**config.mk**
```make
export PLATFORM = ihp-sg13g2
export DESIGN_NAME = mem_arbiter
export DESIGN_NICKNAME = d
export VERILOG_FILES = /design/src/rtl/mem_arbiter.sv
export SDC_FILE = /design/constraint.sdc
export NUM_CORES = 1
export LEC_CHECK = 0
export ABC_AREA = 1
export BUFFER_PORTS_ARGS = -buffer_cell sg13g2_buf_2
export CORE_ASPECT_RATIO = 0.5
export CORE_MARGIN = 30
export CORE_UTILIZATION = 45
export DETAILED_ROUTE_END_ITERATION = 7
export MAX_ROUTING_LAYER = Metal4
export PLACE_DENSITY_LB_ADDON = 0.3
export REMOVE_ABC_BUFFERS = 1
export SETUP_SLACK_MARGIN = 0.1
export SLEW_MARGIN = 20
export SYNTH_ARGS = -nofsm -noshare
export SYNTH_HDL_FRONTEND = slang
export SYNTH_SLANG_ARGS = --single-unit
export TNS_END_PERCENT = 5
```
**constraint.sdc**
```tcl
create_clock -name clk -period 1.5 [get_ports clk]
set_clock_uncertainty 0.05 [all_clocks]
set_input_delay 0.075 -clock clk [delete_from_list [all_inputs] [get_ports clk]]
set_output_delay 0.075 -clock clk [all_outputs]
set_load 0.005 [all_outputs]
```
**src/rtl/mem_arbiter.sv**
```systemverilog
// Round-robin arbiter sharing one single-port memory between instruction fetch
// and load/store, with one outstanding access and a fixed read latency.
module mem_arbiter #(
  parameter int unsigned ADDR_W  = 32,
  parameter int unsigned DATA_W  = 32,
  parameter int unsigned MEM_LAT = 2
) (
  input  logic                  clk,
  input  logic                  rst,
  input  logic                  if_req,
  input  logic [ADDR_W-1:0]     if_addr,
  output logic                  if_gnt,
  output logic                  if_rvalid,
  output logic [DATA_W-1:0]     if_rdata,
  input  logic                  ls_req,
  input  logic                  ls_we,
  input  logic [ADDR_W-1:0]     ls_addr,
  input  logic [DATA_W-1:0]     ls_wdata,
  input  logic [DATA_W/8-1:0]   ls_wstrb,
  output logic                  ls_gnt,
  output logic                  ls_rvalid,
  output logic [DATA_W-1:0]     ls_rdata,
  output logic                  mem_en,
  output logic                  mem_we,
  output logic [ADDR_W-1:0]     mem_addr,
  output logic [DATA_W-1:0]     mem_wdata,
  output logic [DATA_W/8-1:0]   mem_wstrb,
  input  logic [DATA_W-1:0]     mem_rdata
);

  localparam int unsigned CntW = $clog2(MEM_LAT) + 1;
  localparam logic [CntW-1:0] CntLoad = CntW'(MEM_LAT - 1);

  typedef enum logic [1:0] {StIdle, StIssue, StWait, StResp} state_e;

  state_e                state_q, state_d;
  logic [CntW-1:0]       cnt_q, cnt_d;
  logic                  owner_q, owner_d;        // 1 = load/store, 0 = fetch
  logic                  last_owner_q, last_owner_d;
  logic                  mem_we_q, mem_we_d;
  logic [ADDR_W-1:0]     mem_addr_q, mem_addr_d;
  logic [DATA_W-1:0]     mem_wdata_q, mem_wdata_d;
  logic [DATA_W/8-1:0]   mem_wstrb_q, mem_wstrb_d;

  logic any_req;
  logic eff_last;
  logic pick_ls;
  logic arb;

  always_comb begin
    state_d      = state_q;
    cnt_d        = cnt_q;
    owner_d      = owner_q;
    last_owner_d = last_owner_q;
    mem_we_d     = mem_we_q;
    mem_addr_d   = mem_addr_q;
    mem_wdata_d  = mem_wdata_q;
    mem_wstrb_d  = mem_wstrb_q;
    arb          = 1'b0;

    any_req  = if_req | ls_req;
    // Leaving RESP, the current owner becomes last_owner at this same edge.
    eff_last = (state_q == StResp) ? owner_q : last_owner_q;
    pick_ls  = ls_req & (~if_req | ~eff_last);

    unique case (state_q)
      StIdle: begin
        if (any_req) arb = 1'b1;
      end
      StIssue: begin
        if (MEM_LAT > 1) begin
          state_d = StWait;
          cnt_d   = CntLoad;
        end else begin
          state_d = StResp;
        end
      end
      StWait: begin
        if (cnt_q <= CntW'(1)) state_d = StResp;
        else                   cnt_d   = cnt_q - CntW'(1);
      end
      StResp: begin
        last_owner_d = owner_q;
        if (any_req) arb = 1'b1;
        else         state_d = StIdle;
      end
      default: state_d = StIdle;
    endcase

    if (arb) begin
      state_d     = StIssue;
      owner_d     = pick_ls;
      mem_addr_d  = pick_ls ? ls_addr : if_addr;
      mem_we_d    = pick_ls & ls_we;
      mem_wdata_d = pick_ls ? ls_wdata : '0;
      mem_wstrb_d = pick_ls ? ls_wstrb : '0;
    end
  end

  always_ff @(posedge clk) begin
    if (rst) begin
      state_q      <= StIdle;
      cnt_q        <= '0;
      owner_q      <= 1'b0;
      last_owner_q <= 1'b0;
      mem_we_q     <= 1'b0;
      mem_addr_q   <= '0;
      mem_wdata_q  <= '0;
      mem_wstrb_q  <= '0;
    end else begin
      state_q      <= state_d;
      cnt_q        <= cnt_d;
      owner_q      <= owner_d;
      last_owner_q <= last_owner_d;
      mem_we_q     <= mem_we_d;
      mem_addr_q   <= mem_addr_d;
      mem_wdata_q  <= mem_wdata_d;
      mem_wstrb_q  <= mem_wstrb_d;
    end
  end

  assign mem_en    = (state_q == StIssue);
  assign mem_we    = mem_we_q;
  assign mem_addr  = mem_addr_q;
  assign mem_wdata = mem_wdata_q;
  assign mem_wstrb = mem_wstrb_q;

  assign if_gnt    = mem_en & ~owner_q;
  assign ls_gnt    = mem_en & owner_q;
  assign if_rvalid = (state_q == StResp) & ~owner_q;
  assign ls_rvalid = (state_q == StResp) & owner_q;
  assign if_rdata  = if_rvalid ? mem_rdata : '0;
  assign ls_rdata  = (ls_rvalid & ~mem_we_q) ? mem_rdata : '0;

endmodule
```
==> flow_summary.toml, run 1 <==
[setup_path]
startpoint_type = "flip-flop"
required_ns = 1.37
crit_arrival_ns = 1.21
setup.worst_path.end_class = "output pin"
r2r_slack_ns = 0.19
cp_max_fo = 6
worstSetupPathType = "flip-flop to output pin"

[timing]
final_max_slew_viol_count = 0
fmaxAchievable_mhz = 750
relSlewSlack_pct = 92.9
hold_viol = 0
period_share_pct = 88.9
drv_fanout = 1
setup_viol = 0
rsz0062_at_grt = "yes"
period_needed_ns = 1.33
worst_pin_slew_ns = 0.178

[power]
power.total_mw = 6.66
power_leakage_nw = 346
power.density_nw_per_um2 = 492
ir_drop_v = 0.0107

[yosys]
yosys_register_bits = 75
ys_warn_count = 1
synthCells = 595
synthTopCellsByArea = "dfrbpq_1, a21oi_1, nand2_1"
netlist_area_sq_um = 7990
synth-seq-area-share_pct = 46.0
avgSynthCellArea_sq_um = 13.4
yosys.area.top_type_share_pct = 46.0
synth_top_cell_by_area = "dfrbpq_1"
synth_cell_types = 18

[global_route]
grtUsageTotal_pct = 13.9
grt_pass1_wl_mm = 43.0
gr-total-overflow = 0
grt_max_degree = 17
grt_pass1_vias = 5466
antenna_found_initial = 0

[place]
place.port_buffers = 274
place_inst = 973
globalplace.congestion = 0.825
dp_hpwl_mm = 23.2

[drt]
drtAntennaViolNets = 0
via_per_inst = 5.14
num_vias = 5601
drt_wl_total_mm = 30.4
wl_per_cell_microns = 27.9
drcViolationCount = 0
drtIter0Drc = 482
firstDrtPassIters = 4

[clock_tree]
root_buffer = "buf_8"
htree_levels = 4
cts_made_buffers = 17
cts_tree = "built"
clk_latency_ns = 0.29
clk_path_buf_depth = 2
clkTransAtPathRegs_ns = 0.03
clkSinkCount = 75

[finish]
layout.cells.most_common = "buf_2"
final_cell_mix = "buf_2, dlygate4sd3_1, nand2_1"
diodes = 0
drive_gt1_share_pct = 31.5
n_fill_cell = 715
nNetsFinal = 1224
syn2layout_area_growth_pct = 69.2
final_cells = 1090

[floorplanning]
die_h_microns = 154
initial_utilization_pct = 46.8
taps = 0
rows = 24
die_x_microns = 248
core_area_sq_um = 17100
io_pins = 275
die_area_sq_um = 38300

[run]
cap_viol_max_count = 0

[run_status]
outcome = "complete, but fails checks"
violations = "fanout limit"

[min_path]
hp-class = "primary input to flip-flop"
-- power by group --
part | switching, mW | total [mW] | internal, mW
clock network | 0.683 | 2.29 | 1.60
registers | 0.0740 | 3.07 | 3.00
logic | 0.657 | 1.30 | 0.646
total | 1.41 | 6.66 | 5.24
-- path summary, 6_finish.rpt --
kind | start | end | depth (start not counted)
hold reg to reg | mem_wstrb[0] | mem_wstrb[0] | 2
setup / recovery | owner_q | if_rdata[7] | 7
setup reg to reg | state_q[1] | mem_addr[22] | 9
hold / removal | ls_addr[28] | mem_addr[28] | 4
-- what timing repair did --
action,4_1_cts,5_1_grt
endpoints found under the setup margin,38,77
setup buffers,6,2
resized for setup,6,10
hold buffers,86,1
endpoints found under the hold margin,63,1
-- flip-flops by register name, summed over array words and instances (netlist names) --
signal / cells
cnt_q: 2
last_owner_q: 1
mem_addr: 32
mem_wdata: 32
mem_we: 1
mem_wstrb: 4
owner_q: 1
state_q: 2
-- worst max-delay path, stage by stage, from the launching register on --
cell	delay, ns
dfrbpq_1	0.19
inv_1	0.08
nand3_1	0.12
buf_4	0.12
buf_1	0.07
buf_1	0.13
nor2_1	0.09
buf_2	0.11
-- per-stage QoR --
stage               hold slack (ns)  setup TNS, ns  worst slack, ns  utilization, %  instance area [sq um]
floorplan                    0.0777        -105.83            -1.77               -                   8030
detailed placement            0.214              0            0.112            65.7                  11200
global route                0.00995              0           0.0575            79.2                  13500
finish                       0.0126              0            0.167            79.2                  13500
CTS                         0.00146              0            0.111            78.8                  13500
global placement              0.212              0            0.201            65.7                  11200
-- kinds of logic (layout without fill, tap and decap cells) --
group	Yosys count	after routing	synth area share (%)
AO/OA/AOI/OAI	72	72	8.17
buffers and inverters	124	545	11.2
flip-flops	75	75	46.0
other	1	75	0.0908
AND/OR/NAND/NOR	323	323	34.5
-- cells in the mapped netlist --
cell      instances
buf_2            15
nand3_1          36
tiehi             1
nor2_1           71
nor3_1            4
nand2_1          85
inv_4             1
nor2b_1          65
nand4_1          37
buf_8             5
nand2_2          23
dfrbpq_1         75
buf_4             2
a21oi_1          72
nand3b_1          1
inv_1            71
nand2b_1          1
buf_1            30
-- area by class of cell --
cell class              count  area (sq um)  share of cell area (%)
inverters                  72           397                    2.94
multi-input cells         395          3430                    25.3
clock inverters             5          27.2                   0.201
tie cells                  75           544                    4.03
repair buffers            451          4700                    34.8
flip-flops and latches     75          3680                    27.2
clock buffers              17           749                    5.54
-- per-layer routing --
metal / wire (microns) / track usage [%]
Metal4: 1530 / 0.965
Metal3: 12200 / 14.1
Metal5: 0 / -
Metal2: 16700 / 26.7
No activity file was read; power rests on OpenSTA's default activity.
==> inputs of run 2 (changes only) <==
--- a/config.mk
+++ b/config.mk
@@ -8,8 +8,9 @@
 export ABC_AREA = 1
 export BUFFER_PORTS_ARGS = -buffer_cell sg13g2_buf_2
 export CORE_ASPECT_RATIO = 0.5
-export CORE_MARGIN = 30
+export CORE_MARGIN = 20
 export CORE_UTILIZATION = 45
+export CTS_BUF_LIST = sg13g2_buf_8 sg13g2_buf_16
 export DETAILED_ROUTE_END_ITERATION = 7
 export MAX_ROUTING_LAYER = Metal4
 export PLACE_DENSITY_LB_ADDON = 0.3
==> run 2 against run 1 <==
Net effect: the flow still finishes with violations (fanout limit); first-iteration DRC count grew 4.4%; hold slack lost 0.0071 ns; sequential cell count is the same; global-route usage grew 2.6 points; critical path depth grew 1; critical path type unchanged; critical endpoint is now if_rdata[10]; largest cell class unchanged; highest routed layer unchanged.
==> flow_summary.toml, run 2 (synthesized netlist as in run 1, its figures left out) <==
[floorplanning]
die_x_microns = 228
rows = 24
die_h_microns = 134
io_pins = 275
die_area_sq_um = 30700
taps = 0
initial_utilization_pct = 46.8
core_area_sq_um = 17100

[min_path]
holdPathEnd = "mem_addr[8]"
hp-class = "primary input to flip-flop"
hold_start = "ls_addr[8]"
hold_depth = 4

[setup_path]
r2r_slack_ns = 0.16
cp_max_fo = 8
path_cells = "inv_1, nand3_1, buf_2, buf_2, buf_4, buf_2, nor2_1, buf_2"
r2r-start = "state_q[1]"
crit_path_max_incr_delay_ns = 0.19
r2r_end = "mem_wdata[28]"
crit_path_frequent_cell = "buf_2"
setup.worst_path.end_class = "output pin"
worstSetupPathType = "flip-flop to output pin"
crit_arrival_ns = 1.28
crit_family = "buffers and inverters"
required_ns = 1.37
r2r_cells = 8
startpoint_type = "flip-flop"
cp_slowest_cell = "dfrbpq_1"
path_buf_inv = 6

[timing]
hold_viol = 0
setup_viol = 0
drv_fanout = 1
fin_ws_ns = 0.0949
worst_pin_slew_ns = 0.213
fmaxAchievable_mhz = 712
rsz0062_at_grt = "yes"
period_needed_ns = 1.41
relSlewSlack_pct = 91.5
final_max_slew_viol_count = 0
period_share_pct = 93.7

[finish]
n_fill_cell = 709
drive_gt1_share_pct = 31.4
nNetsFinal = 1220
multi_input_area_sq_um = 3430
layout.cells.most_common = "buf_2"
syn2layout_area_growth_pct = 68.2
final_cells = 1086
seqCellArea_sq_um = 3680
diodes = 0
final_cell_mix = "buf_2, dlygate4sd3_1, nand2_1"

[power]
comb_power_share_pct = 19.3
switching_share_pct = 21.4
ir_drop_v = 0.00655
p_int_mw = 5.23
power.density_nw_per_um2 = 496
power_leakage_nw = 348
power_frac_seq_pct = 46.2
p_sw_mw = 1.43
clock_power_share_pct = 34.5

[drt]
drtAntennaViolNets = 0
drtIter0Drc = 503
drt-metal2-wl_mm = 15.1
dr_wl_metal4_mm = 1.65
firstDrtPassIters = 5
drcViolationCount = 0
num_vias = 5668
via_per_inst = 5.22
dr_wl_metal3_mm = 11.5
highest_layer = "Metal4"
drt_wl_total_mm = 28.2
wl_per_cell_microns = 26.0

[place]
place_inst = 972
pre_cts_ws_ns = 0.118
globalplace.congestion = 0.673
place.port_buffers = 274
dp_hpwl_mm = 21.0

[global_route]
grtUsageTotal_pct = 16.5
grt_max_degree = 17
antenna_found_initial = 0
gr-total-overflow = 0
grt_pass1_wl_mm = 41.3
grt_pass1_vias = 5688

[clock_tree]
clkSinkCount = 75
htree_levels = 4
cts_made_buffers = 17
cts_tree = "built"
clk_latency_ns = 0.29
clkTransAtPathRegs_ns = 0.03
root_buffer = "buf_8"
clk_path_buf_depth = 2

[run_status]
violations = "fanout limit"
outcome = "complete, but fails checks"

[run]
cap_viol_max_count = 0
==> run 2: final cells by class <==
class | instances | share of cell area (%)
sequential | 75 | 27.3
multi-input combinational | 395 | 25.5
inverter | 72 | 2.96
clock inverter | 5 | 0.202
clock buffer | 17 | 5.57
tie | 75 | 4.05
timing repair buffer | 447 | 34.4
==> run 2: what timing repair did <==
| action | CTS | global route |
|---|---|---|
| hold buffers | 86 | 0 |
| hold endpoints to repair | 62 | 0 |
| gates resized for setup | 7 | 6 |
| pin swaps | 0 | 1 |
| endpoints found under the setup margin | 45 | 98 |
| setup buffers | 3 | 3 |
==> run 2: metrics by stage <==
stage               total power, mW  instance area (sq um)  TNS (ns)  hold slack, ns  util [%]
floorplan                      3.58                   8030   -105.83          0.0777         -
CTS                            6.63                  13400         0         0.00319      78.5
detailed placement             4.19                  11200         0           0.218      65.5
finish                         6.66                  13400         0         0.00548      78.8
global route                   6.89                  13400         0          0.0123      78.8
global placement               4.17                  11200         0           0.212      65.4
==> run 2: tightest hold or removal path: stages <==
cell and delay, ns:
buf_2 0.06, nand3_1 0.04, nor2b_1 0.09, nor2b_1 0.03
==> run 2: how the worst max path moves through the flow <==
stage	start	end	slack, ns	depth (start not counted)
6_report	owner_q	if_rdata[10]	0.09	8
3_3_place_gp	state_q[1]	mem_wdata[27]	0.15	7
4_1_cts	state_q[1]	ls_rdata[22]	0.1	7
5_1_grt	owner_q	if_rdata[11]	0.007	8
2_1_floorplan	state_q[1]	mem_addr[0]	-1.77	7
3_5_place_dp	state_q[1]	mem_wdata[27]	0.12	7
==> run 2: power by group through the flow <==
stage                     Clock (mW)  Combinational (mW)  Sequential [mW]
after global placement             0                1.08             3.08
after floorplan                    0               0.504             3.08
final                           2.30                1.29             3.08
after CTS                       2.31                1.25             3.07
after global routing            2.39                1.41             3.09
after detailed placement           0                1.10             3.09
==> run 2: routing by layer <==
layer   track usage [%]  vias to the layer above
Metal4            0.957                        0
Metal5                -                        -
Metal3             16.9                      274
Metal1                -                     2849
Metal2             31.5                     2545
==> inputs of run 3 (changes only) <==
--- a/config.mk
+++ b/config.mk
@@ -5,13 +5,13 @@
 export SDC_FILE = /design/constraint.sdc
 export NUM_CORES = 1
 export LEC_CHECK = 0
-export ABC_AREA = 1
 export BUFFER_PORTS_ARGS = -buffer_cell sg13g2_buf_2
 export CORE_ASPECT_RATIO = 0.5
 export CORE_MARGIN = 20
 export CORE_UTILIZATION = 45
 export CTS_BUF_LIST = sg13g2_buf_8 sg13g2_buf_16
 export DETAILED_ROUTE_END_ITERATION = 7
+export HOLD_SLACK_MARGIN = 0.02
 export MAX_ROUTING_LAYER = Metal4
 export PLACE_DENSITY_LB_ADDON = 0.3
 export REMOVE_ABC_BUFFERS = 1
==> run 3 against run 2 <==
Net effect: the run still ends with fanout limit unresolved; wire length down 2.9%; clock power about the same; hold slack better by 0.19 ns; power up 36%; critical path type is now flip-flop to flip-flop; critical endpoint is now mem_wdata[2].
==> flow_summary.toml, run 3 <==
[yosys]
avgSynthCellArea_sq_um = 16.6
synth_common_cells = "dfrbpq_1, and2_1, a21oi_1"
yosys.area.top_type_share_pct = 48.2
yosysMostFrequentCell = "dfrbpq_1"
synth-seq-area-share_pct = 48.2
synthCells = 460
netlist_area_sq_um = 7620
yosys_register_bits = 75
ys_warn_count = 1
synth-main-ff-cell = "dfrbpq_1"
synth_cell_types = 24
synthTopCellsByArea = "dfrbpq_1, and2_1, a221oi_1"
synth_top_cell_by_area = "dfrbpq_1"

[place]
place.port_buffers = 274
place_inst = 827
dpl_cell_area_sq_um = 10600
globalplace.congestion = 0.735
dp_hpwl_mm = 19.1

[finish]
utilization_pct = 82.8
final_cell_mix = "buf_2, dlygate4sd3_1, tiehi"
diodes = 0
syn2layout_area_growth_pct = 73.4
final_cells = 961
nNetsFinal = 1095
fin_area_sq_um = 13200
layout.cells.most_common = "buf_2"
drive_gt1_share_pct = 36.4
n_fill_cell = 572
multi_input_area_sq_um = 3150
seqCellArea_sq_um = 3680

[global_route]
gr-total-overflow = 0
grt_pass1_wl_mm = 40.6
antenna_found_initial = 0
grt_max_degree = 17
grt_pass1_vias = 5317
grtUsageTotal_pct = 16.8

[setup_path]
cp_max_fo = 8
r2r_slack_ns = 0.13
r2r_cells = 7
r2r-start = "state_q[1]"
setup.worst_path.end_class = "flip-flop"
worstSetupPathType = "flip-flop to flip-flop"
crit_arrival_ns = 1.49
startpoint_type = "flip-flop"
crit_end = "mem_wdata[2]"
required_ns = 1.62
r2r_end = "mem_wdata[2]"
critical_path.startpoint = "state_q[1]"

[drt]
drtIter0Drc = 308
firstDrtPassIters = 4
via_per_inst = 5.31
drtAntennaViolNets = 0
drcViolationCount = 0
wl_per_cell_microns = 28.5
drt_wl_total_mm = 27.4
num_vias = 5103

[floorplanning]
io_pins = 275
die_area_sq_um = 29600
taps = 0
core_area_sq_um = 15900
initial_utilization_pct = 47.8
die_h_microns = 132
rows = 23
die_x_microns = 224

[clock_tree]
cts_made_buffers = 17
clk_path_buf_depth = 2
clk_latency_ns = 0.29
htree_levels = 4
clkSinkCount = 75
clkTransAtPathRegs_ns = 0.03
root_buffer = "buf_8"
cts_tree = "built"

[timing]
rsz0062_at_grt = "yes"
hold_viol = 0
worst_pin_slew_ns = 0.289
setup_viol = 0
period_share_pct = 91.3
relSlewSlack_pct = 88.5
fmaxAchievable_mhz = 730
final_max_slew_viol_count = 0
period_needed_ns = 1.37
drv_fanout = 1

[run_status]
outcome = "complete, but fails checks"
violations = "fanout limit"

[min_path]
hp-class = "primary input to flip-flop"

[power]
power_leakage_nw = 311
ir_drop_v = 0.0108
power.density_nw_per_um2 = 685

[run]
cap_viol_max_count = 0
==> run 3: through the flow <==
step / total power [mW] / hold slack [ns] / worst slack [ns] / setup TNS (ns)
2_1_floorplan: 4.44 / 0.0777 / -2.09 / -141.39
3_3_place_gp: 6.34 / 0.208 / 0.161 / 0
3_5_place_dp: 6.42 / 0.211 / 0.110 / 0
4_1_cts: 8.90 / 0.187 / 0.0810 / 0
5_1_grt: 9.44 / 0.223 / 0.0455 / 0
6_report: 9.04 / 0.197 / 0.130 / 0
==> run 3: cell type report <==
cell class              count  share of cell area [%]
tie cells                  75                    4.12
clock buffers              17                    5.68
clock inverters             5                   0.206
flip-flops and latches     75                    27.9
inverters                  35                    1.44
multi-input cells         302                    23.8
repair buffers            452                    36.8
==> run 3: where the power goes <==
| group | total [mW] | internal (mW) | switching [mW] |
|---|---|---|---|
| Combinational | 2.96 | 1.47 | 1.48 |
| Sequential | 3.79 | 3.55 | 0.238 |
| Clock | 2.29 | 1.60 | 0.692 |
| Total | 9.04 | 6.63 | 2.41 |
==> run 3: logic make-up after synthesis <==
group                  count (synthesis)  share of synthesized area [%]
AO/OA/AOI/OAI                        110                           17.6
XOR/XNOR                               1                          0.191
buffers and inverters                 82                           10.5
flip-flops                            75                           48.2
other                                  1                         0.0953
AND/OR/NAND/NOR                      191                           23.4
==> run 3: per-layer routing <==
layer,up-vias,global-route usage [%],routed length [microns]
Metal1,2529,-,-
Metal2,2404,34.1,16000
Metal3,170,15.9,10100
Metal4,0,0.619,1360
Metal5,-,-,0
==> run 3: critical path, stage by stage (launching register included) <==
cell	delay [ns]
dfrbpq_2	0.20
buf_1	0.14
and2_1	0.10
a22oi_1	0.23
buf_4	0.20
buf_1	0.14
nand3b_1	0.11
a21oi_1	0.07
==> run 3: worst min-delay path by stage <==
stage	start	endpoint	slack [ns]	cells past startpoint
2_1_floorplan	rst	mem_wdata[0]	0.08	1
3_3_place_gp	if_addr[30]	mem_addr[30]	0.21	3
3_5_place_dp	ls_wdata[12]	mem_wdata[12]	0.21	3
4_1_cts	if_req	mem_addr[6]	0.19	5
5_1_grt	if_req	mem_wdata[18]	0.22	5
6_report	if_req	mem_wdata[18]	0.20	5
==> run 3: timing repair <==
action | CTS | global route
endpoints found under the setup margin | 63 | 96
hold buffers | 103 | 0
resized for setup | 3 | 9
pin swaps | 0 | 6
setup buffers | 1 | 8
hold endpoints to repair | 69 | 0
